This run uses the ASAP7 PDK with modified .lib files. The gates' delay, capacitance and power values were changed, so the results differ from those of the original ASAP7. The other PDK files (.lef, .gds, wire RC) are unchanged.

## src/rtl/instr_encoder_loader.sv

```systemverilog
// Packs field-level MIPS instruction descriptors into 32-bit words and streams them into instruction memory.
// One cycle from accept to imem_we; mem_stall freezes the output register and drops in_ready.
module instr_encoder_loader #(
    parameter int ADDR_W = 8
) (
    input  logic              clk,
    input  logic              reset,
    input  logic              start,
    input  logic [ADDR_W-1:0] base_addr,
    input  logic [ADDR_W:0]   num_words,
    input  logic              in_valid,
    output logic              in_ready,
    input  logic [2:0]        in_op,
    input  logic [4:0]        in_rs,
    input  logic [4:0]        in_rt,
    input  logic [4:0]        in_rd,
    input  logic [4:0]        in_shamt,
    input  logic [5:0]        in_funct,
    input  logic [15:0]       in_imm,
    input  logic [25:0]       in_target,
    input  logic              mem_stall,
    output logic              imem_we,
    output logic [ADDR_W-1:0] imem_addr,
    output logic [31:0]       imem_wdata,
    output logic              busy,
    output logic              done,
    output logic              err_illegal,
    output logic [ADDR_W:0]   words_written
);

    typedef enum logic [1:0] {
        IDLE  = 2'd0,
        LOAD  = 2'd1,
        DRAIN = 2'd2,
        DONE  = 2'd3
    } state_t;

    state_t            state, state_nx;
    logic [ADDR_W-1:0] base_q;
    logic [ADDR_W:0]   num_q;
    logic [ADDR_W:0]   acc_cnt;
    logic [ADDR_W:0]   acc_nx;
    logic              out_vld;
    logic [31:0]       out_dat;
    logic [31:0]       enc_dat;
    logic              op_legal;
    logic              accept;
    logic              accept_legal;
    logic              accept_illegal;
    logic              complete;
    logic              session_start;

    assign op_legal       = (in_op <= 3'd5);
    assign complete       = out_vld && !mem_stall;
    assign in_ready       = (state == LOAD) && (acc_cnt < num_q) && !(out_vld && mem_stall);
    assign accept         = in_valid && in_ready;
    assign accept_legal   = accept && op_legal;
    assign accept_illegal = accept && !op_legal;
    assign acc_nx         = acc_cnt + {{ADDR_W{1'b0}}, accept_legal};
    assign session_start  = start && ((state == IDLE) || (state == DONE));

    always_comb begin
        enc_dat = 32'h0;
        case (in_op)
            3'd0:    enc_dat = {6'b000000, in_rs, in_rt, in_rd, in_shamt, in_funct};
            3'd1:    enc_dat = {6'b100011, in_rs, in_rt, in_imm};
            3'd2:    enc_dat = {6'b101011, in_rs, in_rt, in_imm};
            3'd3:    enc_dat = {6'b000101, in_rs, in_rt, in_imm};
            3'd4:    enc_dat = {6'b001110, in_rs, in_rt, in_imm};
            3'd5:    enc_dat = {6'b000010, in_target};
            default: enc_dat = 32'h0;
        endcase
    end

    // An empty session skips LOAD/DRAIN entirely so no write can ever be issued.
    always_comb begin
        state_nx = state;
        case (state)
            IDLE, DONE: begin
                if (start) begin
                    state_nx = (num_words == '0) ? DONE : LOAD;
                end
            end
            LOAD: begin
                if (acc_nx == num_q) begin
                    state_nx = DRAIN;
                end
            end
            DRAIN: begin
                if (!out_vld) begin
                    state_nx = DONE;
                end
            end
            default: state_nx = IDLE;
        endcase
    end

    always_ff @(posedge clk or posedge reset) begin
        if (reset) begin
            state         <= IDLE;
            base_q        <= '0;
            num_q         <= '0;
            acc_cnt       <= '0;
            words_written <= '0;
            err_illegal   <= 1'b0;
            out_vld       <= 1'b0;
            out_dat       <= 32'h0;
        end else begin
            state <= state_nx;
            if (session_start) begin
                base_q        <= base_addr;
                num_q         <= num_words;
                acc_cnt       <= '0;
                words_written <= '0;
                err_illegal   <= 1'b0;
            end else begin
                acc_cnt <= acc_nx;
                if (accept_illegal) begin
                    err_illegal <= 1'b1;
                end
                if (complete) begin
                    words_written <= words_written + {{ADDR_W{1'b0}}, 1'b1};
                end
            end
            // A reload in the completion cycle keeps imem_we high for back-to-back writes.
            if (accept_legal) begin
                out_vld <= 1'b1;
                out_dat <= enc_dat;
            end else if (complete) begin
                out_vld <= 1'b0;
            end
        end
    end

    assign imem_we    = out_vld;
    assign imem_wdata = out_dat;
    assign imem_addr  = base_q + words_written[ADDR_W-1:0];
    assign busy       = (state == LOAD) || (state == DRAIN);
    assign done       = (state == DONE);

endmodule

```

## config.mk

```make
export PLATFORM = asap7
export DESIGN_NAME = instr_encoder_loader
export DESIGN_NICKNAME = d
export VERILOG_FILES = /design/src/rtl/instr_encoder_loader.sv
export SDC_FILE = /design/constraint.sdc
export NUM_CORES = 1
export LEC_CHECK = 0
export ABC_AREA = 1
export ABC_CLOCK_PERIOD_IN_PS = 1290
export BUFFER_PORTS_ARGS = -buffer_cell BUFx2_ASAP7_75t_R
export CAP_MARGIN = 10
export CORE_MARGIN = 1
export CORE_UTILIZATION = 45
export CORNER = WC
export CTS_CLUSTER_SIZE = 8
export DETAILED_ROUTE_END_ITERATION = 10
export GPL_TIMING_DRIVEN = 0
export PLACE_DENSITY = 0.74
export SLEW_MARGIN = 5
export SYNTH_ARGS = -nofsm -noshare
export SYNTH_HDL_FRONTEND = slang
export SYNTH_SLANG_ARGS = --single-unit
export WC_NLDM_LIB_FILES = /design/modified/asap7sc7p5t_AO_RVT_SS_nldm_211120.lib /design/modified/asap7sc7p5t_INVBUF_RVT_SS_nldm_220122.lib /design/modified/asap7sc7p5t_OA_RVT_SS_nldm_211120.lib /design/modified/asap7sc7p5t_SIMPLE_RVT_SS_nldm_211120.lib /design/modified/asap7sc7p5t_SEQ_RVT_SS_nldm_220123.lib
```

## constraint.sdc

```tcl
# times in ps, capacitances in fF
create_clock -name clk -period 1290 [get_ports clk]
set_input_delay 387 -clock clk [delete_from_list [all_inputs] [get_ports clk]]
set_output_delay 387 -clock clk [all_outputs]
set_load 0.5 [all_outputs]
```

## asap7_excerpts/config.mk

```make
# From asap7/config.mk (excerpt)
# The design's config.mk overrides what is set with ?=.
export DONT_USE_CELLS          = *x1p*_ASAP7* *xp*_ASAP7*
export DONT_USE_CELLS          += SDF* ICG*
export PLACE_DENSITY ?= 0.60
export MIN_ROUTING_LAYER       ?= M2
export MIN_CLK_ROUTING_LAYER   ?= M4
export MAX_ROUTING_LAYER       ?= M7
```

## asap7_excerpts/tech.lef

```lef
# From asap7/lef/asap7_tech_1x_201209.lef (excerpt)
LAYER M1
  TYPE ROUTING ;
  DIRECTION VERTICAL ;
  PITCH 0.036 ;
  WIDTH 0.018 ;
END M1
LAYER M2
  TYPE ROUTING ;
  DIRECTION HORIZONTAL ;
  WIDTH 0.018 ;
  PITCH 0.045 0.036 ;
END M2
LAYER M3
  TYPE ROUTING ;
  DIRECTION VERTICAL ;
  PITCH 0.036 ;
  WIDTH 0.018 ;
END M3
LAYER M4
  TYPE ROUTING ;
  DIRECTION HORIZONTAL ;
  PITCH 0.048 ;
  WIDTH 0.024 ;
END M4
LAYER M5
  TYPE ROUTING ;
  DIRECTION VERTICAL ;
  PITCH 0.048 ;
  WIDTH 0.024 ;
END M5
LAYER M6
  TYPE ROUTING ;
  DIRECTION HORIZONTAL ;
  PITCH 0.064 ;
  WIDTH 0.032 ;
END M6
LAYER M7
  TYPE ROUTING ;
  DIRECTION VERTICAL ;
  PITCH 0.064 ;
  WIDTH 0.032 ;
  TYPE ROUTING ;
  DIRECTION VERTICAL ;
END M7
# From asap7/lef/asap7sc7p5t_28_R_1x_220121a.lef (excerpt)
SITE asap7sc7p5t
  CLASS CORE ;
  SIZE 0.054 BY 0.270 ;
END asap7sc7p5t
```

## asap7_excerpts/setRC.tcl

```tcl
# From asap7/setRC.tcl (excerpt)
# kohm/um and fF/um, for estimates until the routed wires are extracted.
set_layer_rc -layer M2 -resistance 4.62311E-02 -capacitance 1.84542E-01
set_layer_rc -layer M3 -resistance 3.63251E-02 -capacitance 1.53955E-01
set_layer_rc -layer M4 -resistance 2.03083E-02 -capacitance 1.89434E-01
set_layer_rc -layer M5 -resistance 1.93005E-02 -capacitance 1.71593E-01
set_layer_rc -layer M6 -resistance 1.18619E-02 -capacitance 1.76146E-01
set_layer_rc -layer M7 -resistance 1.25311E-02 -capacitance 1.47030E-01
set_wire_rc -signal -resistance 3.23151E-02 -capacitance 1.73323E-01
set_wire_rc -clock -resistance 5.13971E-02 -capacitance 1.44549E-01
```

## asap7_excerpts/modified/cells.lib

```liberty
/* Modified .lib (not the original ASAP7 values) */
/* Excerpt of the modified library that the flow read. It holds, for a selection of cell families,
   the type with the most instances after synthesis of run 1. It also covers part of the worst setup
   path after synthesis of run 1. Some of that path's arcs have their delay table, with only the
   index points near the path's slews and loads. Of an arc's conditions, only those that set its
   delay on the path are kept. Further tables are examples, with their first few index points only.
   All files have the units and conditions of the first. Everything else is left out. */
/* /design/modified/asap7sc7p5t_AO_RVT_SS_nldm_211120.lib (modified) */
library (asap7sc7p5t_AO_RVT_SS_nldm_211120) {
  delay_model : table_lookup;
  capacitive_load_unit (1,ff);
  leakage_power_unit : "1pW";
  time_unit : "1ps";
  voltage_unit : "1V";
  nom_voltage : 0.63;
  lu_table_template (delay_template_7x7_x1) {
    variable_1 : input_net_transition;
    variable_2 : total_output_net_capacitance;
  }
  power_lut_template (power_template_7x7_x1) {
    variable_1 : input_transition_time;
    variable_2 : total_output_net_capacitance;
  }
  cell (AO21x1_ASAP7_75t_R) {
    area : 0.08748;
    leakage_power () {
      value : 1787.04;
    }
    pin (Y) {
      direction : output;
      function : "(A1 * A2) + (B)";
      timing () {
        related_pin : "A1";
        timing_sense : positive_unate;
        timing_type : combinational;
        cell_rise (delay_template_7x7_x1) {
          index_1 ("5, 10, 20");
          index_2 ("0.72, 1.44");
          values ( \
            "37.2862, 45.2205", \
            "39.1943, 47.1332", \
            "42.8847, 50.7718" \
          );
        }
      }
      internal_power () {
        related_pin : "B";
        when : "(!A1 * !A2)";
        rise_power (power_template_7x7_x1) {
          index_1 ("5, 10");
          index_2 ("0.72, 1.44, 2.88");
          values ( \
            "0.111466, 0.115123, 0.117917", \
            "0.108237, 0.112035, 0.115094" \
          );
        }
      }
    }
    pin (A1) {
      direction : input;
      capacitance : 0.514506;
    }
    pin (A2) {
      direction : input;
      capacitance : 0.528252;
    }
    pin (B) {
      direction : input;
      capacitance : 0.529141;
    }
  }
}
/* /design/modified/asap7sc7p5t_INVBUF_RVT_SS_nldm_220122.lib (modified) */
library (asap7sc7p5t_INVBUF_RVT_SS_nldm_211120) {
  lu_table_template (delay_template_7x7_x1) {
    variable_1 : input_net_transition;
    variable_2 : total_output_net_capacitance;
  }
  cell (BUFx2_ASAP7_75t_R) {
    area : 0.0729;
    leakage_power () {
      value : 1508.72;
    }
    pin (Y) {
      direction : output;
      function : "A";
      timing () {
        related_pin : "A";
        timing_sense : positive_unate;
        timing_type : combinational;
        cell_rise (delay_template_7x7_x1) {
          index_1 ("5, 10, 20");
          index_2 ("1.44, 2.88, 5.76");
          values ( \
            "23.4308, 28.5166, 37.7908", \
            "25.252, 30.3606, 39.5393", \
            "28.7011, 33.7636, 43.0463" \
          );
        }
      }
    }
    pin (A) {
      direction : input;
      capacitance : 0.54702;
    }
  }
  cell (INVx1_ASAP7_75t_R) {
    area : 0.04374;
    leakage_power () {
      value : 806.16;
    }
    pin (Y) {
      direction : output;
      function : "!A";
      timing () {
        related_pin : "A";
        timing_sense : negative_unate;
        timing_type : combinational;
        cell_fall (delay_template_7x7_x1) {
          index_1 ("40, 80");
          index_2 ("0.72, 1.44, 2.88");
          values ( \
            "30.7166, 40.2423, 54.5904", \
            "41.4241, 55.1559, 75.2875" \
          );
        }
      }
    }
    pin (A) {
      direction : input;
      capacitance : 0.538252;
    }
  }
}
/* /design/modified/asap7sc7p5t_OA_RVT_SS_nldm_211120.lib (modified) */
library (asap7sc7p5t_OA_RVT_SS_nldm_211120) {
  lu_table_template (delay_template_7x7_x1) {
    variable_1 : input_net_transition;
    variable_2 : total_output_net_capacitance;
  }
  cell (OA21x2_ASAP7_75t_R) {
    area : 0.10206;
    leakage_power () {
      value : 1497.41;
    }
    pin (Y) {
      direction : output;
      function : "(A1 * B) + (A2 * B)";
      timing () {
        related_pin : "A1";
        timing_sense : positive_unate;
        timing_type : combinational;
        cell_rise (delay_template_7x7_x1) {
          index_1 ("5, 10, 20");
          index_2 ("1.44, 2.88");
          values ( \
            "40.4644, 48.2393", \
            "42.5161, 50.3017", \
            "47.1421, 54.8907" \
          );
        }
      }
    }
    pin (A1) {
      direction : input;
      capacitance : 0.589956;
    }
    pin (A2) {
      direction : input;
      capacitance : 0.624363;
    }
    pin (B) {
      direction : input;
      capacitance : 0.611349;
    }
  }
}
/* /design/modified/asap7sc7p5t_SIMPLE_RVT_SS_nldm_211120.lib (modified) */
library (asap7sc7p5t_SIMPLE_RVT_SS_nldm_211120) {
  lu_table_template (delay_template_7x7_x1) {
    variable_1 : input_net_transition;
    variable_2 : total_output_net_capacitance;
  }
  power_lut_template (power_template_7x7_x1) {
    variable_1 : input_transition_time;
    variable_2 : total_output_net_capacitance;
  }
  cell (AND3x1_ASAP7_75t_R) {
    area : 0.08748;
    leakage_power () {
      value : 1537.96;
    }
    pin (Y) {
      direction : output;
      function : "(A * B * C)";
      timing () {
        related_pin : "A";
        timing_sense : positive_unate;
        timing_type : combinational;
        cell_rise (delay_template_7x7_x1) {
          index_1 ("5, 10, 20");
          index_2 ("0.72, 1.44, 2.88");
          values ( \
            "44.3373, 52.4029, 66.3955", \
            "46.0109, 54.029, 68.0616", \
            "49.8472, 57.8888, 71.9116" \
          );
        }
      }
    }
    pin (A) {
      direction : input;
      capacitance : 0.482828;
    }
    pin (B) {
      direction : input;
      capacitance : 0.449797;
    }
    pin (C) {
      direction : input;
      capacitance : 0.449102;
    }
  }
  cell (FAx1_ASAP7_75t_R) {
    area : 0.20412;
    leakage_power () {
      value : 2989.03;
    }
    pin (CON) {
      direction : output;
      function : "(!A * !B) + (!A * !CI) + (!B * !CI)";
      timing () {
        related_pin : "CI";
        timing_sense : negative_unate;
        timing_type : combinational;
        when : "(A * !B)";
        cell_fall (delay_template_7x7_x1) {
          index_1 ("40, 80, 160");
          index_2 ("0.72, 1.44, 2.88");
          values ( \
            "41.1839, 49.736, 66.1187", \
            "54.4515, 65.5987, 84.5909", \
            "71.8777, 87.7262, 113.013" \
          );
        }
      }
      timing () {
        related_pin : "CI";
        timing_sense : negative_unate;
        timing_type : combinational;
        when : "(!A * B)";
        cell_rise (delay_template_7x7_x1) {
          index_1 ("40, 80, 160");
          index_2 ("0.72, 1.44, 2.88, 5.76");
          values ( \
            "49.6067, 61.8027, 86.3021, 134.1", \
            "63.6988, 78.185, 102.423, 150.677", \
            "81.7536, 100.831, 132.904, 185.137" \
          );
        }
      }
    }
    pin (SN) {
      direction : output;
      function : "(A * B * !CI) + (A * !B * CI) + (!A * B * CI) + (!A * !B * !CI)";
    }
    pin (A) {
      direction : input;
      capacitance : 1.81593;
    }
    pin (B) {
      direction : input;
      capacitance : 1.98695;
    }
    pin (CI) {
      direction : input;
      capacitance : 1.50779;
    }
  }
  cell (NAND2x1_ASAP7_75t_R) {
    area : 0.08748;
    leakage_power () {
      value : 601.741;
    }
    pin (Y) {
      direction : output;
      function : "(!A) + (!B)";
      timing () {
        related_pin : "A";
        timing_sense : negative_unate;
        timing_type : combinational;
        cell_rise (delay_template_7x7_x1) {
          index_1 ("5, 10, 20");
          index_2 ("0.72, 1.44");
          values ( \
            "15.2472, 20.0818", \
            "16.9219, 21.7981", \
            "20.5254, 25.372" \
          );
        }
      }
      internal_power () {
        related_pin : "B";
        rise_power (power_template_7x7_x1) {
          index_1 ("5, 10, 20");
          index_2 ("0.72, 1.44, 2.88");
          values ( \
            "0.201284, 0.20758, 0.21216", \
            "0.193018, 0.200901, 0.206361", \
            "0.186598, 0.19085, 0.19881" \
          );
        }
      }
    }
    pin (A) {
      direction : input;
      capacitance : 0.906401;
    }
    pin (B) {
      direction : input;
      capacitance : 0.905955;
    }
  }
  cell (NOR2x1_ASAP7_75t_R) {
    area : 0.08748;
    leakage_power () {
      value : 1352.53;
    }
    pin (Y) {
      direction : output;
      function : "(!A * !B)";
      timing () {
        related_pin : "B";
        timing_sense : negative_unate;
        timing_type : combinational;
        cell_fall (delay_template_7x7_x1) {
          index_1 ("20, 40, 80, 160");
          index_2 ("1.44, 2.88");
          values ( \
            "31.2352, 42.7814", \
            "41.7988, 54.9661", \
            "57.0575, 75.1272", \
            "78.4608, 103.924" \
          );
        }
      }
    }
    pin (A) {
      direction : input;
      capacitance : 0.742762;
    }
    pin (B) {
      direction : input;
      capacitance : 0.754967;
    }
  }
  cell (OR3x1_ASAP7_75t_R) {
    area : 0.08748;
    leakage_power () {
      value : 1321.91;
    }
    pin (Y) {
      direction : output;
      function : "(A) + (B) + (C)";
      timing () {
        related_pin : "A";
        timing_sense : positive_unate;
        timing_type : combinational;
        cell_rise (delay_template_7x7_x1) {
          index_1 ("5, 10");
          index_2 ("0.72, 1.44");
          values ( \
            "27.7212, 34.7439", \
            "30.2342, 37.2915" \
          );
        }
      }
    }
    pin (A) {
      direction : input;
      capacitance : 0.532704;
    }
    pin (B) {
      direction : input;
      capacitance : 0.495576;
    }
    pin (C) {
      direction : input;
      capacitance : 0.496081;
    }
  }
  cell (TIEHIx1_ASAP7_75t_R) {
    area : 0.04374;
    leakage_power () {
      value : 1.13981;
    }
    pin (H) {
      direction : output;
      function : "1";
    }
  }
  cell (XOR2x2_ASAP7_75t_R) {
    area : 0.16038;
    leakage_power () {
      value : 2271.16;
    }
    pin (Y) {
      direction : output;
      function : "(A * !B) + (!A * B)";
      timing () {
        related_pin : "B";
        timing_sense : negative_unate;
        timing_type : combinational;
        when : "A";
        cell_rise (delay_template_7x7_x1) {
          index_1 ("20, 40, 80, 160");
          index_2 ("1.44, 2.88");
          values ( \
            "89.5301, 99.5817", \
            "100.688, 110.712", \
            "117.328, 127.327", \
            "140.862, 150.974" \
          );
        }
      }
    }
    pin (A) {
      direction : input;
      capacitance : 0.8642;
    }
    pin (B) {
      direction : input;
      capacitance : 0.919179;
    }
  }
}
/* /design/modified/asap7sc7p5t_SEQ_RVT_SS_nldm_220123.lib (modified) */
library (asap7sc7p5t_SEQ_RVT_SS_nldm_220123) {
  lu_table_template (delay_template_7x7) {
    variable_1 : input_net_transition;
    variable_2 : total_output_net_capacitance;
  }
  power_lut_template (passive_power_template_7x1) {
    variable_1 : input_transition_time;
  }
  cell (DFFASRHQNx1_ASAP7_75t_R) {
    area : 0.37908;
    leakage_power () {
      value : 3724.08;
    }
    pin (QN) {
      direction : output;
      function : "IQN";
      timing () {
        related_pin : "CLK";
        timing_sense : non_unate;
        timing_type : rising_edge;
        cell_rise (delay_template_7x7) {
          index_1 ("5, 10, 20");
          index_2 ("2.88, 5.76");
          values ( \
            "89.2624, 109.792", \
            "90.967, 111.496", \
            "94.3966, 114.925" \
          );
        }
      }
    }
    pin (CLK) {
      direction : input;
      capacitance : 0.512099;
      internal_power () {
        when : "(!D * !RESETN * !SETN * !QN)";
        rise_power (passive_power_template_7x1) {
          index_1 ("5, 10");
          values ( \
            "0.267458, 0.265477" \
          );
        }
      }
    }
    pin (D) {
      direction : input;
      capacitance : 0.622817;
    }
    pin (RESETN) {
      direction : input;
      capacitance : 0.830749;
    }
    pin (SETN) {
      direction : input;
      capacitance : 1.21116;
    }
    ff (IQN,IQNN) {
      clear : "!SETN";
      clocked_on : "CLK";
      next_state : "!D";
      preset : "!RESETN";
    }
  }
}
```

Results with the modified .lib:
# Word-level counts from Yosys, hierarchy flattened
# Index checks and enable logic that the tools add are counted.
# word_totals
register_bits	71
input_bits	93
out_inout_bits	54
word_cells	59
# op_classes
add_sub_neg	3
magnitude_cmp	2
n_eq_ne	12
muxes	13
reduce_logical	21
# op_table
op	count
32-bit case mux with 6 select lines	1
9-bit 2-to-1 mux	3
9-bit by 1-bit adder with 9-bit output	1
9-bit by 1-bit adder with 9-bit output, second input constant	1
9-bit == test	1
9-bit logical NOT	1
9-bit < comparator	1
8-bit adder	1
1-bit logical AND	8
2-bit 2-to-1 mux	4
3-bit by 2-bit == test with 1-bit output, second input constant	2
3-bit == test, second input constant	2
2-bit inequality test, second input constant	3
2-bit case mux with 3 select lines	1
2-bit nonzero test	3
2-bit == test, second input constant	2
1-bit 2-to-1 mux	4
3-bit by 1-bit == test with 1-bit output, second input constant	1
3-bit <= comparator, second input constant	1
1-bit logical NOT	3
3-bit logical NOT	1
3-bit AND reduction	1
2-bit by 1-bit == test with 1-bit output, second input constant	1
2-bit logical NOT	1
2 further kinds	3

# Logic depth before layout (Yosys ltp)
# Gate-level depths: netlist of run 1.
# logic_depth
depth_word	9
depth_mapped	23

# Worst setup path before layout of run 1
# OpenSTA, ideal clock, no wires.
# synth_timing
path_type	register to output
from	register words_written[0]
to	output imem_addr[7]
t_arrival_ps	823.0
required_ps	903.0
slack_ps	80.0
path_stages_with_launch	13
path_cell_list	DFFASRHQNx1 NOR2x1 FAx1 INVx1 FAx1 INVx1 FAx1 INVx1 FAx1 INVx1 FAx1 FAx1 XOR2x2
# synth_between
elab_chain_cells	1
# synth_rtl
element	line	source
start: declaration	28	output logic [ADDR_W:0] words_written
start signal: assignment	122	words_written <= words_written + {{ADDR_W{1'b0}}, 1'b1};
8-bit adder	137	assign imem_addr = base_q + words_written[ADDR_W-1:0];
end: declaration	23	output logic [ADDR_W-1:0] imem_addr,
# No other way between the ends.

# Worst setup path after layout of run 1
# Ends and elaborated chain as after synthesis.

# Cells and area after synthesis of run 1, for the excerpt's cell types
# synth_cell_usage
lib_cell	count	area_um2
INVx1	91	3.980
DFFASRHQNx1	70	26.536
NAND2x1	64	5.599
AO21x1	61	5.336
AND3x1	37	3.237
BUFx2	21	1.531
NOR2x1	15	1.312
OA21x2	9	0.919
FAx1	6	1.225
XOR2x2	6	0.962
OR3x1	3	0.262
TIEHIx1	1	0.044
other types (22)	112	13.851
total	496	64.794

# Worst setup path after synthesis of run 1, arc by arc
# OpenSTA, ideal clock, no wires.
# synth_launch
path_type	register to output
launch_clk_at_ps	0.0
# synth_path_arcs
lib_cell	pins	edges	input_slew_ps	output_load_fF	arc_delay_ps
DFFASRHQNx1	CLK -> QN	rise -> rise	0.0	4.15	96.6
NOR2x1	B -> Y	rise -> fall	72.8	1.51	55.1
FAx1	CI -> CON	fall -> rise	54.6	0.54	51.5
INVx1	A -> Y	rise -> fall	76.2	1.51	54.7
FAx1	CI -> CON	fall -> rise	57.5	0.54	52.4
INVx1	A -> Y	rise -> fall	77.3	1.51	55.1
FAx1	CI -> CON	fall -> rise	57.9	0.54	52.6
INVx1	A -> Y	rise -> fall	77.4	1.51	55.1
FAx1	CI -> CON	fall -> rise	58.0	0.54	52.6
INVx1	A -> Y	rise -> fall	77.5	1.51	55.1
FAx1	CI -> CON	fall -> rise	58.0	1.50	70.2
FAx1	CI -> CON	rise -> fall	106.4	0.91	63.6
XOR2x2	B -> Y	fall -> rise	74.0	0.50	108.3
# synth_capture
t_arrival_ps	823.0
required_ps	903.0
slack_ps	80.0

Results with the modified .lib:
==> flow_metrics.py, run 1 <==
metrics = {
    "finish": {
        "regArea_um2": 26.5,
        "area_growth_syn_to_layout_pct": 29.1,
        "diodes": 0,
        "final_cell_mix": "BUFx2, INVx1, DFFASRHQNx1, TIEHIx1, NAND2x1",
        "multi_input_area_um2": 31.8,
        "final_area_um2": 83.6,
        "drive_gt1_share_pct": 35.7,
        "final_common_cell": "BUFx2",
        "fin_util_pct": 59.0,
        "fill_cells": 787,
        "finalNetCount": 827,
    },
    "timing": {
        "timing.setup.tns_ps": -64.9,
        "slew_headroom_pct": 48.6,
        "fin_ws_ps": -55.0,
        "finalHoldViolCount": 0,
        "rsz0062_at_grt": "true",
        "tightest_slew_ps": 164,
        "setup_viol": 2,
        "finClkSkew_ps": 8.05,
        "post-route-period-util_pct": 104,
        "fmax_mhz": 743,
        "fin_crit_ps": 1345,
        "fin_hold_ws_ps": 108,
        "final_max_slew_viol_count": 0,
    },
    "synth": {
        "ys_types": 34,
        "synthXorXnorAreaFrac_pct": 2.03,
        "synth_simple_gate_area_share_pct": 28.2,
        "ys_warn_count": 1,
        "syn_inst": 496,
        "synth_adder_area_share_pct": 2.30,
        "synth_comb_area_leader": "simple AND/OR/NAND/NOR gates",
        "avgSynthCellArea_um2": 0.131,
        "synth_area_um2": 64.8,
        "synth_compound_area_share_pct": 16.6,
        "seq_area_frac_synth_pct": 41.0,
        "ys_ff_latch": 70,
    },
    "placed_design": {
        "port-buffer-count": 144,
        "gp_congestion": 0.592,
        "post_dp_cell_area_um2": 81.9,
        "hpwl_um": 1210,
    },
    "power_and_ir_drop": {
        "vdd_drop_max_mv": 0.403,
        "clkPwrFrac_pct": 37.8,
        "power_density_nw_per_um2": 1020,
        "seqPwrFrac_pct": 46.8,
        "p_int_mw": 0.0577,
        "p_leak_nw": 898,
        "p_sw_mw": 0.0271,
        "total_power_mw": 0.0857,
        "combinationalPowerShare_pct": 15.4,
        "swShare_pct": 31.7,
    },
    "setup_path": {
        "critPathMostFrequentCell": "FAx1",
        "endpoint_kind": "primary output",
        "reg2reg_from": "acc_cnt[4]",
        "cp.arrival_ps": 958,
        "max_stage_delay_ps": 105,
        "cp_slowest_cell": "XOR2x2",
        "critPathLaunch": "words_written[0]",
        "cp_max_fo": 2,
        "crit_buf_inv": 5,
        "cpLargestDelayFamily": "adder cells",
        "criticalPathCategory": "reg2out",
        "worst_setup_path_start_kind": "flop",
        "crit_required_ps": 903,
        "path_cells": "NOR2x1 -> FAx1 -> INVx1 -> FAx1 -> INVx1 -> FAx1 -> INVx1 -> FAx1 -> INVx1 -> FAx1 -> FAx1 -> XOR2x2 -> BUFx3",
    },
    "grt": {
        "grt_pass1_vias": 4985,
        "grt_start_max_net_pins": 16,
        "grt_usage_pct": 9.41,
        "grt_pass1_wl_um": 2360,
        "grt_overflow_total": 0,
    },
    "die": {
        "die_h_um": 14.0,
        "die-width_um": 14.0,
        "start_util_pct": 45.7,
        "die_area_um2": 196,
        "rows": 44,
        "core_um2": 142,
        "pin_count": 147,
    },
    "status": {
        "status": "finished, violations left",
        "violations": "setup timing",
    },
    "route": {
        "vias": 5146,
        "postRouteAntennaNets": 0,
        "firstDrtPassIters": 4,
        "routed_wl_um": 1490,
        "post-route-drc-count": 0,
        "vias_per_cell": 6.28,
        "first_iter_violations": 181,
        "wl_per_cell_um": 1.81,
    },
    "clock_tree": {
        "cts_tree": "done",
        "clk_pin_slew_ps": 39,
        "clockRootBuffer": "BUFx4",
        "cts_buffer_depth": 2,
        "cts.sinks": 70,
        "cts_hold_buf": 0,
        "cts_made_buffers": 9,
        "worstSkewPairLatency_ps": 92,
        "cts_max_level": 3,
    },
    "hold_path": {
        "hold_class": "reg2reg",
        "hold_start": "words_written[4]",
    },
    "run": {
        "drv_cap": 0,
    },
}
-- state kept, by name, summed over array words and instances, names as in the netlist --
signal         flops
words_written      9
imem_wdata        31
base_q             8
num_q              9
acc_cnt            9
err_illegal        1
state              2
imem_we            1
-- kinds of logic (layout without fill, tap and decap cells) --
kind of cell | after synthesis | in the layout
simple gates | 179 | 179
buf+inv | 123 | 290
compound gates | 106 | 106
flops | 70 | 70
fa+ha+maj | 8 | 8
xor+xnor | 8 | 8
other cells | 2 | 71
-- per-stage QoR --
step | cells | setup slack (ps)
floorplan | 565 | 80.0
global placement | 797 | 7.87
detailed placement | 802 | -3.82
CTS | 820 | -80.4
global route | 820 | -110
finish | 820 | -55.0
-- cells in the mapped netlist (all sizes together) --
library cell	n	share of area, %
FA	6	1.9
AND2	28	3.8
NOR3	2	0.50
OR5	1	0.18
NOR2	17	2.5
OAI21	4	0.72
TIELO	1	0.068
DFFASRHQN	70	41
OA21	9	1.4
NAND3	19	5.5
OAI22	2	0.45
OR4	2	0.32
AO221	9	2.0
AO21	61	8.2
OA211	3	0.54
AO32	17	3.1
AOI21	1	0.18
MAJ	2	0.41
XOR2	7	1.8
BUF	22	2.6
INV	101	7.2
TIEHI	1	0.068
NAND2	70	10
OR3	3	0.41
AND3	37	5.0
XNOR2	1	0.27
-- power by group through the flow --
stage | clock network (mW) | registers [mW] | logic (mW)
3_5_place_dp | 0 | 0.0414 | 0.0130
3_3_place_gp | 0 | 0.0417 | 0.0122
5_1_grt | 0.0346 | 0.0400 | 0.0139
2_1_floorplan | 0 | 0.0416 | 0.00747
4_1_cts | 0.0329 | 0.0401 | 0.0132
6_report | 0.0324 | 0.0401 | 0.0132
-- per-layer routing --
metal | track usage (%) | up-vias | wire, um
M7 | 0 | - | 0
M4 | 2.89 | 67 | 174
M2 | 20.1 | 2760 | 526
M6 | 0 | 0 | 0
M5 | 3.67 | 0 | 63
M3 | 19.3 | 346 | 721
M1 | - | 1973 | -
-- final timing paths --
kind,slack (ps),to,cells past startpoint
max,-55,imem_addr[7],13
min,108,words_written[4],2
max reg2reg,420,state[0],20
min reg2reg,108,words_written[4],2
max in group asynchronous,801,imem_wdata[14],5
min in group asynchronous,312,imem_wdata[19],2
-- area by class of cell --
cell class | count | area share, %
clock buffers | 10 | 1.24
multi-input cells | 301 | 38.0
inverters | 101 | 5.65
repair buffers | 152 | 14.0
flip-flops and latches | 70 | 31.7
clock inverters | 5 | 0.593
plain buffers | 22 | 2.00
well taps | 88 | 3.07
tie cells | 71 | 3.71
-- tightest hold or removal path: cells and delay by family, from the launching register on --
| kind | cells | cell delay, ps |
|---|---|---|
| flops | 1 | 83 |
| simple gates | 2 | 49 |
-- what timing repair did --
action	in CTS	in global routing
pin swaps	4	1
endpoints found under the setup margin	3	3
endpoints found under the hold margin	0	0
gates resized for setup	2	0
setup buffers	3	0
No activity file was read; power rests on OpenSTA's default activity.
==> inputs of run 2 (changes only) <==
--- a/config.mk
+++ b/config.mk
@@ -6,15 +6,17 @@
 export NUM_CORES = 1
 export LEC_CHECK = 0
 export ABC_AREA = 1
-export ABC_CLOCK_PERIOD_IN_PS = 1290
+export ABC_CLOCK_PERIOD_IN_PS = 1557
 export BUFFER_PORTS_ARGS = -buffer_cell BUFx2_ASAP7_75t_R
 export CAP_MARGIN = 10
 export CORE_MARGIN = 1
 export CORE_UTILIZATION = 45
 export CORNER = WC
+export CTS_CLUSTER_DIAMETER = 8
 export CTS_CLUSTER_SIZE = 8
 export DETAILED_ROUTE_END_ITERATION = 10
 export GPL_TIMING_DRIVEN = 0
+export MAX_ROUTING_LAYER = M5
 export PLACE_DENSITY = 0.74
 export SLEW_MARGIN = 5
 export SYNTH_ARGS = -nofsm -noshare
==> constraint.sdc (replaced) <==
# times in ps, capacitances in fF
create_clock -name clk -period 1557 [get_ports clk]
set_input_delay 467.1 -clock clk [delete_from_list [all_inputs] [get_ports clk]]
set_output_delay 467.1 -clock clk [all_outputs]
set_load 0.5 [all_outputs]
Results with the modified .lib:
==> flow_metrics.py, run 2 (synthesis results as in run 1) <==
metrics = {
    "clock_tree": {
        "cts_buffer_depth": 2,
        "clk_pin_slew_ps": 38,
        "cts_made_buffers": 9,
        "worstSkewPairLatency_ps": 92,
        "cts_tree": "done",
        "ctsResizeCount": 0,
        "cts_setup_buffers": 0,
        "cts_hold_buf": 0,
        "clockRootBuffer": "BUFx4",
        "cts.sinks": 70,
        "cts_max_level": 3,
    },
    "finish": {
        "regArea_um2": 26.5,
        "area_growth_syn_to_layout_pct": 28.7,
        "multi_input_area_um2": 31.8,
        "largest_reg_flops": 31,
        "final_common_cell": "BUFx2",
        "drive_gt1_share_pct": 35.3,
        "final_cell_mix": "BUFx2, INVx1, DFFASRHQNx1, TIEHIx1, NAND2x1",
        "diodes": 0,
        "fill_cells": 790,
        "instances_no_fill": 817,
        "finalNetCount": 824,
        "fin_util_pct": 58.8,
        "final_area_um2": 83.4,
    },
    "setup_path": {
        "criticalPathCategory": "reg2out",
        "rrSetupSlack_ps": 687,
        "critPathMostFrequentCell": "FAx1",
        "path_cells": "INVx1 -> FAx1 -> INVx1 -> FAx1 -> INVx1 -> FAx1 -> INVx1 -> FAx1 -> INVx1 -> FAx1 -> FAx1 -> XOR2x2 -> BUFx2",
        "cp_slowest_cell": "XOR2x2",
        "cpLargestDelayFamily": "adder cells",
        "worst_setup_path_start_kind": "flop",
        "crit_buf_inv": 6,
        "cp_max_fo": 5,
        "endpoint_kind": "primary output",
        "crit_required_ps": 1090,
        "cp.arrival_ps": 1005,
        "max_stage_delay_ps": 110,
    },
    "timing": {
        "fin_hold_ws_ps": 108,
        "timing.setup.tns_ps": 0,
        "post-route-period-util_pct": 94.6,
        "finalHoldViolCount": 0,
        "finClkSkew_ps": 8.33,
        "setup_viol": 0,
        "fmax_mhz": 679,
        "rsz0062_at_grt": "false",
        "fin_crit_ps": 1472,
        "slew_headroom_pct": 48.7,
        "tightest_slew_ps": 164,
        "final_max_slew_viol_count": 0,
        "fin_ws_ps": 84.7,
    },
    "die": {
        "start_util_pct": 45.7,
        "die_area_um2": 196,
        "die-width_um": 14.0,
        "rows": 44,
        "core_um2": 142,
        "die_h_um": 14.0,
        "pin_count": 147,
    },
    "grt": {
        "grt_usage_pct": 12.2,
        "grt_overflow_total": 0,
        "grt_pass1_wl_um": 2360,
        "grt_start_max_net_pins": 16,
        "grt_pass1_vias": 4955,
    },
    "route": {
        "firstDrtPassIters": 4,
        "vias": 5096,
        "postRouteAntennaNets": 0,
        "wl_per_cell_um": 1.80,
        "first_iter_violations": 164,
        "post-route-drc-count": 0,
        "vias_per_cell": 6.24,
        "routed_wl_um": 1470,
    },
    "placed_design": {
        "post_dp_cell_area_um2": 81.9,
        "port-buffer-count": 144,
        "gp_congestion": 0.669,
        "dp_slack_ps": 183,
        "dp_cells": 802,
        "hpwl_um": 1210,
    },
    "run": {
        "drv_cap": 0,
    },
    "power_and_ir_drop": {
        "p_leak_nw": 893,
        "power_density_nw_per_um2": 852,
        "total_power_mw": 0.0711,
        "vdd_drop_max_mv": 0.333,
    },
    "status": {
        "status": "finished clean",
    },
    "hold_path": {
        "hold_class": "reg2reg",
    },
}
-- run 2: worst paths after layout --
path | from | endpoint | depth (start not counted)
min in group asynchronous | reset | imem_wdata[19] | 2
min reg2reg | words_written[4] | words_written[4] | 2
max in group asynchronous | reset | imem_wdata[14] | 5
max | words_written[1] | imem_addr[7] | 13
max reg2reg | acc_cnt[4] | state[0] | 20
min | words_written[4] | words_written[4] | 2
-- run 2: final cells by class --
type	instances	share of cell area, %
multi-input cells	301	38.1
tie cells	71	3.72
well taps	88	3.08
inverters	101	5.65
repair buffers	149	13.7
flip-flops and latches	70	31.8
plain buffers	22	2.01
clock buffers	10	1.24
clock inverters	5	0.594
-- run 2: per-layer routing --
layer,track usage (%),vias up,part of all wire [%],routed length [um]
M1,-,1968,-,-
M2,20.7,2733,37,544
M3,19.2,328,48,706
M4,2.38,67,10,154
M5,3.69,0,4.5,67
M6,-,0,0,0
M7,-,-,0,0
-- run 2: worst min-delay path: stages, from the launching register on --
cell         delay (ps)
DFFASRHQNx1          83
NAND2x1              16
AND3x1               33
-- run 2: power by group --
| part | switching (mW) | internal (mW) | total (mW) | leakage [nW] |
|---|---|---|---|---|
| logic | 0.00522 | 0.00507 | 0.0110 | 729 |
| registers | 0.0000754 | 0.0330 | 0.0332 | 141 |
| clock network | 0.0172 | 0.00965 | 0.0268 | 23.1 |
| total | 0.0225 | 0.0477 | 0.0711 | 893 |
==> inputs of run 3 (changes only) <==
--- a/config.mk
+++ b/config.mk
@@ -9,6 +9,7 @@
 export ABC_CLOCK_PERIOD_IN_PS = 1557
 export BUFFER_PORTS_ARGS = -buffer_cell BUFx2_ASAP7_75t_R
 export CAP_MARGIN = 10
+export CORE_ASPECT_RATIO = 1.4
 export CORE_MARGIN = 1
 export CORE_UTILIZATION = 45
 export CORNER = WC
Results with the modified .lib:
==> flow_metrics.py, run 3 (synthesis results as in run 1) <==
metrics = {
    "setup_path": {
        "crit_buf_inv": 5,
        "critPathMostFrequentCell": "FAx1",
        "criticalPathCategory": "reg2out",
        "cp_slowest_cell": "DFFASRHQNx1",
        "ff2ff_path_depth": 20,
        "cpLargestDelayFamily": "adder cells",
        "worst_setup_path_start_kind": "flop",
        "endpoint_kind": "primary output",
        "reg2reg_from": "acc_cnt[4]",
        "cp_max_fo": 6,
        "path_cells": "NOR2x1 -> FAx1 -> INVx1 -> FAx1 -> INVx1 -> FAx1 -> INVx1 -> FAx1 -> INVx1 -> FAx1 -> FAx1 -> XOR2x2 -> BUFx2",
        "crit_required_ps": 1090,
        "r2r-end": "state[0]",
        "rrSetupSlack_ps": 680,
        "max_stage_delay_ps": 116,
        "cp.arrival_ps": 1001,
    },
    "placed_design": {
        "dp_cells": 818,
        "gp_congestion": 0.604,
        "hpwl_um": 1260,
        "port-buffer-count": 144,
    },
    "die": {
        "start_util_pct": 45.7,
        "die_area_um2": 197,
        "pin_count": 147,
        "die-width_um": 12.1,
        "core_um2": 142,
        "die_h_um": 16.2,
        "rows": 52,
    },
    "finish": {
        "instances_no_fill": 834,
        "final_common_cell": "BUFx2",
        "largest_reg_flops": 31,
        "final_cell_mix": "BUFx2, INVx1, DFFASRHQNx1, TIEHIx1, NAND2x1",
        "area_growth_syn_to_layout_pct": 30.1,
        "finalNetCount": 824,
        "drive_gt1_share_pct": 35.3,
        "diodes": 0,
    },
    "route": {
        "vias_per_cell": 6.02,
        "wl_per_cell_um": 1.81,
        "vias": 5023,
        "first_iter_violations": 97,
        "firstDrtPassIters": 4,
        "postRouteAntennaNets": 0,
        "routed_wl_um": 1510,
        "post-route-drc-count": 0,
    },
    "status": {
        "status": "finished clean",
    },
    "grt": {
        "grt_pass1_wl_um": 2480,
        "grt_start_max_net_pins": 16,
        "grt_usage_pct": 12.5,
        "grtUsagem3_pct": 21.2,
        "grt_overflow_total": 0,
        "busiest_layer": "M3",
        "grt_pass1_vias": 5146,
        "use_m2_pct": 20.5,
        "grt_use_m4_pct": 2.56,
    },
    "timing": {
        "setup_viol": 0,
        "final_max_slew_viol_count": 0,
        "tightest_slew_ps": 174,
        "timing.setup.tns_ps": 0,
        "rsz0062_at_grt": "false",
        "finClkSkew_ps": 6.78,
        "slew_headroom_pct": 45.5,
        "fin_crit_ps": 1468,
        "post-route-period-util_pct": 94.3,
        "fin_hold_ws_ps": 112,
        "finalHoldViolCount": 0,
        "fmax_mhz": 681,
    },
    "hold_path": {
        "hold_path_depth": 2,
        "min_to": "words_written[4]",
        "hold_start": "words_written[4]",
        "hold_class": "reg2reg",
    },
    "power_and_ir_drop": {
        "power_density_nw_per_um2": 857,
        "vdd_drop_max_mv": 0.418,
        "p_leak_nw": 893,
    },
    "clock_tree": {
        "cts_tree": "done",
        "ctsResizeCount": 0,
        "cts_setup_buffers": 0,
        "cts_buffer_depth": 2,
        "cts_max_level": 3,
        "clockRootBuffer": "BUFx4",
        "cts_made_buffers": 9,
        "worstSkewPairLatency_ps": 92,
        "cts.sinks": 70,
        "clk_pin_slew_ps": 41,
        "cts_hold_buf": 0,
    },
    "run": {
        "drv_cap": 0,
    },
}
run 3: cell count changes in the layout (fill, tap and decap cells not counted), sizes merged:
cell | before | now
INV | 106 | 105
CKINVDC | 0 | 2
run 3: stage by stage:
step | worst slack [ps] | area [um2] | power [mW] | utilization (%)
2_1_floorplan | 267 | 67.8 | 0.0408 | -
5_1_grt | 44.4 | 84.3 | 0.0746 | 59.4
4_1_cts | 75.9 | 84.3 | 0.0727 | 59.4
3_3_place_gp | 194 | 81.3 | 0.0448 | 57.4
3_5_place_dp | 188 | 82.2 | 0.0451 | 58.0
6_report | 88.9 | 84.3 | 0.0722 | 59.4
run 3: layer usage:
metal | vias up | routed length (um)
M1 | 1967 | -
M2 | 2683 | 538
M3 | 320 | 781
M4 | 53 | 138
M5 | 0 | 51
M6 | 0 | 0
M7 | - | 0
run 3: cell type report:
cell class | count | area, um2
clock buffers | 10 | 1.04
clock inverters | 6 | 1.02
inverters | 101 | 4.71
well taps | 104 | 3.03
repair buffers | 149 | 11.3
multi-input cells | 301 | 31.8
fillers | 811 | 57.5
tie cells | 71 | 3.11
flip-flops and latches | 70 | 26.5
plain buffers | 22 | 1.68
run 3: worst max path at each step:
stage,end,start,depth (start not counted)
after floorplan,imem_addr[7],words_written[0],12
after detailed placement,imem_addr[7],words_written[0],13
after CTS,imem_addr[7],words_written[0],13
after global routing,imem_addr[7],words_written[1],13
after global placement,imem_addr[7],words_written[0],13
final,imem_addr[7],words_written[0],13
run 3: tightest hold or removal path, stage by stage (launching register included):
cell and delay (ps):
DFFASRHQNx1 86, NAND2x1 17, AND3x1 34
run 3: report_power, final:
| part | total (mW) | leakage [nW] | internal [mW] | switching [mW] |
|---|---|---|---|---|
| sequential | 0.0332 | 141 | 0.0330 | 0.0000757 |
| clock | 0.0281 | 25.0 | 0.0100 | 0.0180 |
| combinational | 0.0109 | 727 | 0.00500 | 0.00522 |
| total | 0.0722 | 893 | 0.0480 | 0.0233 |
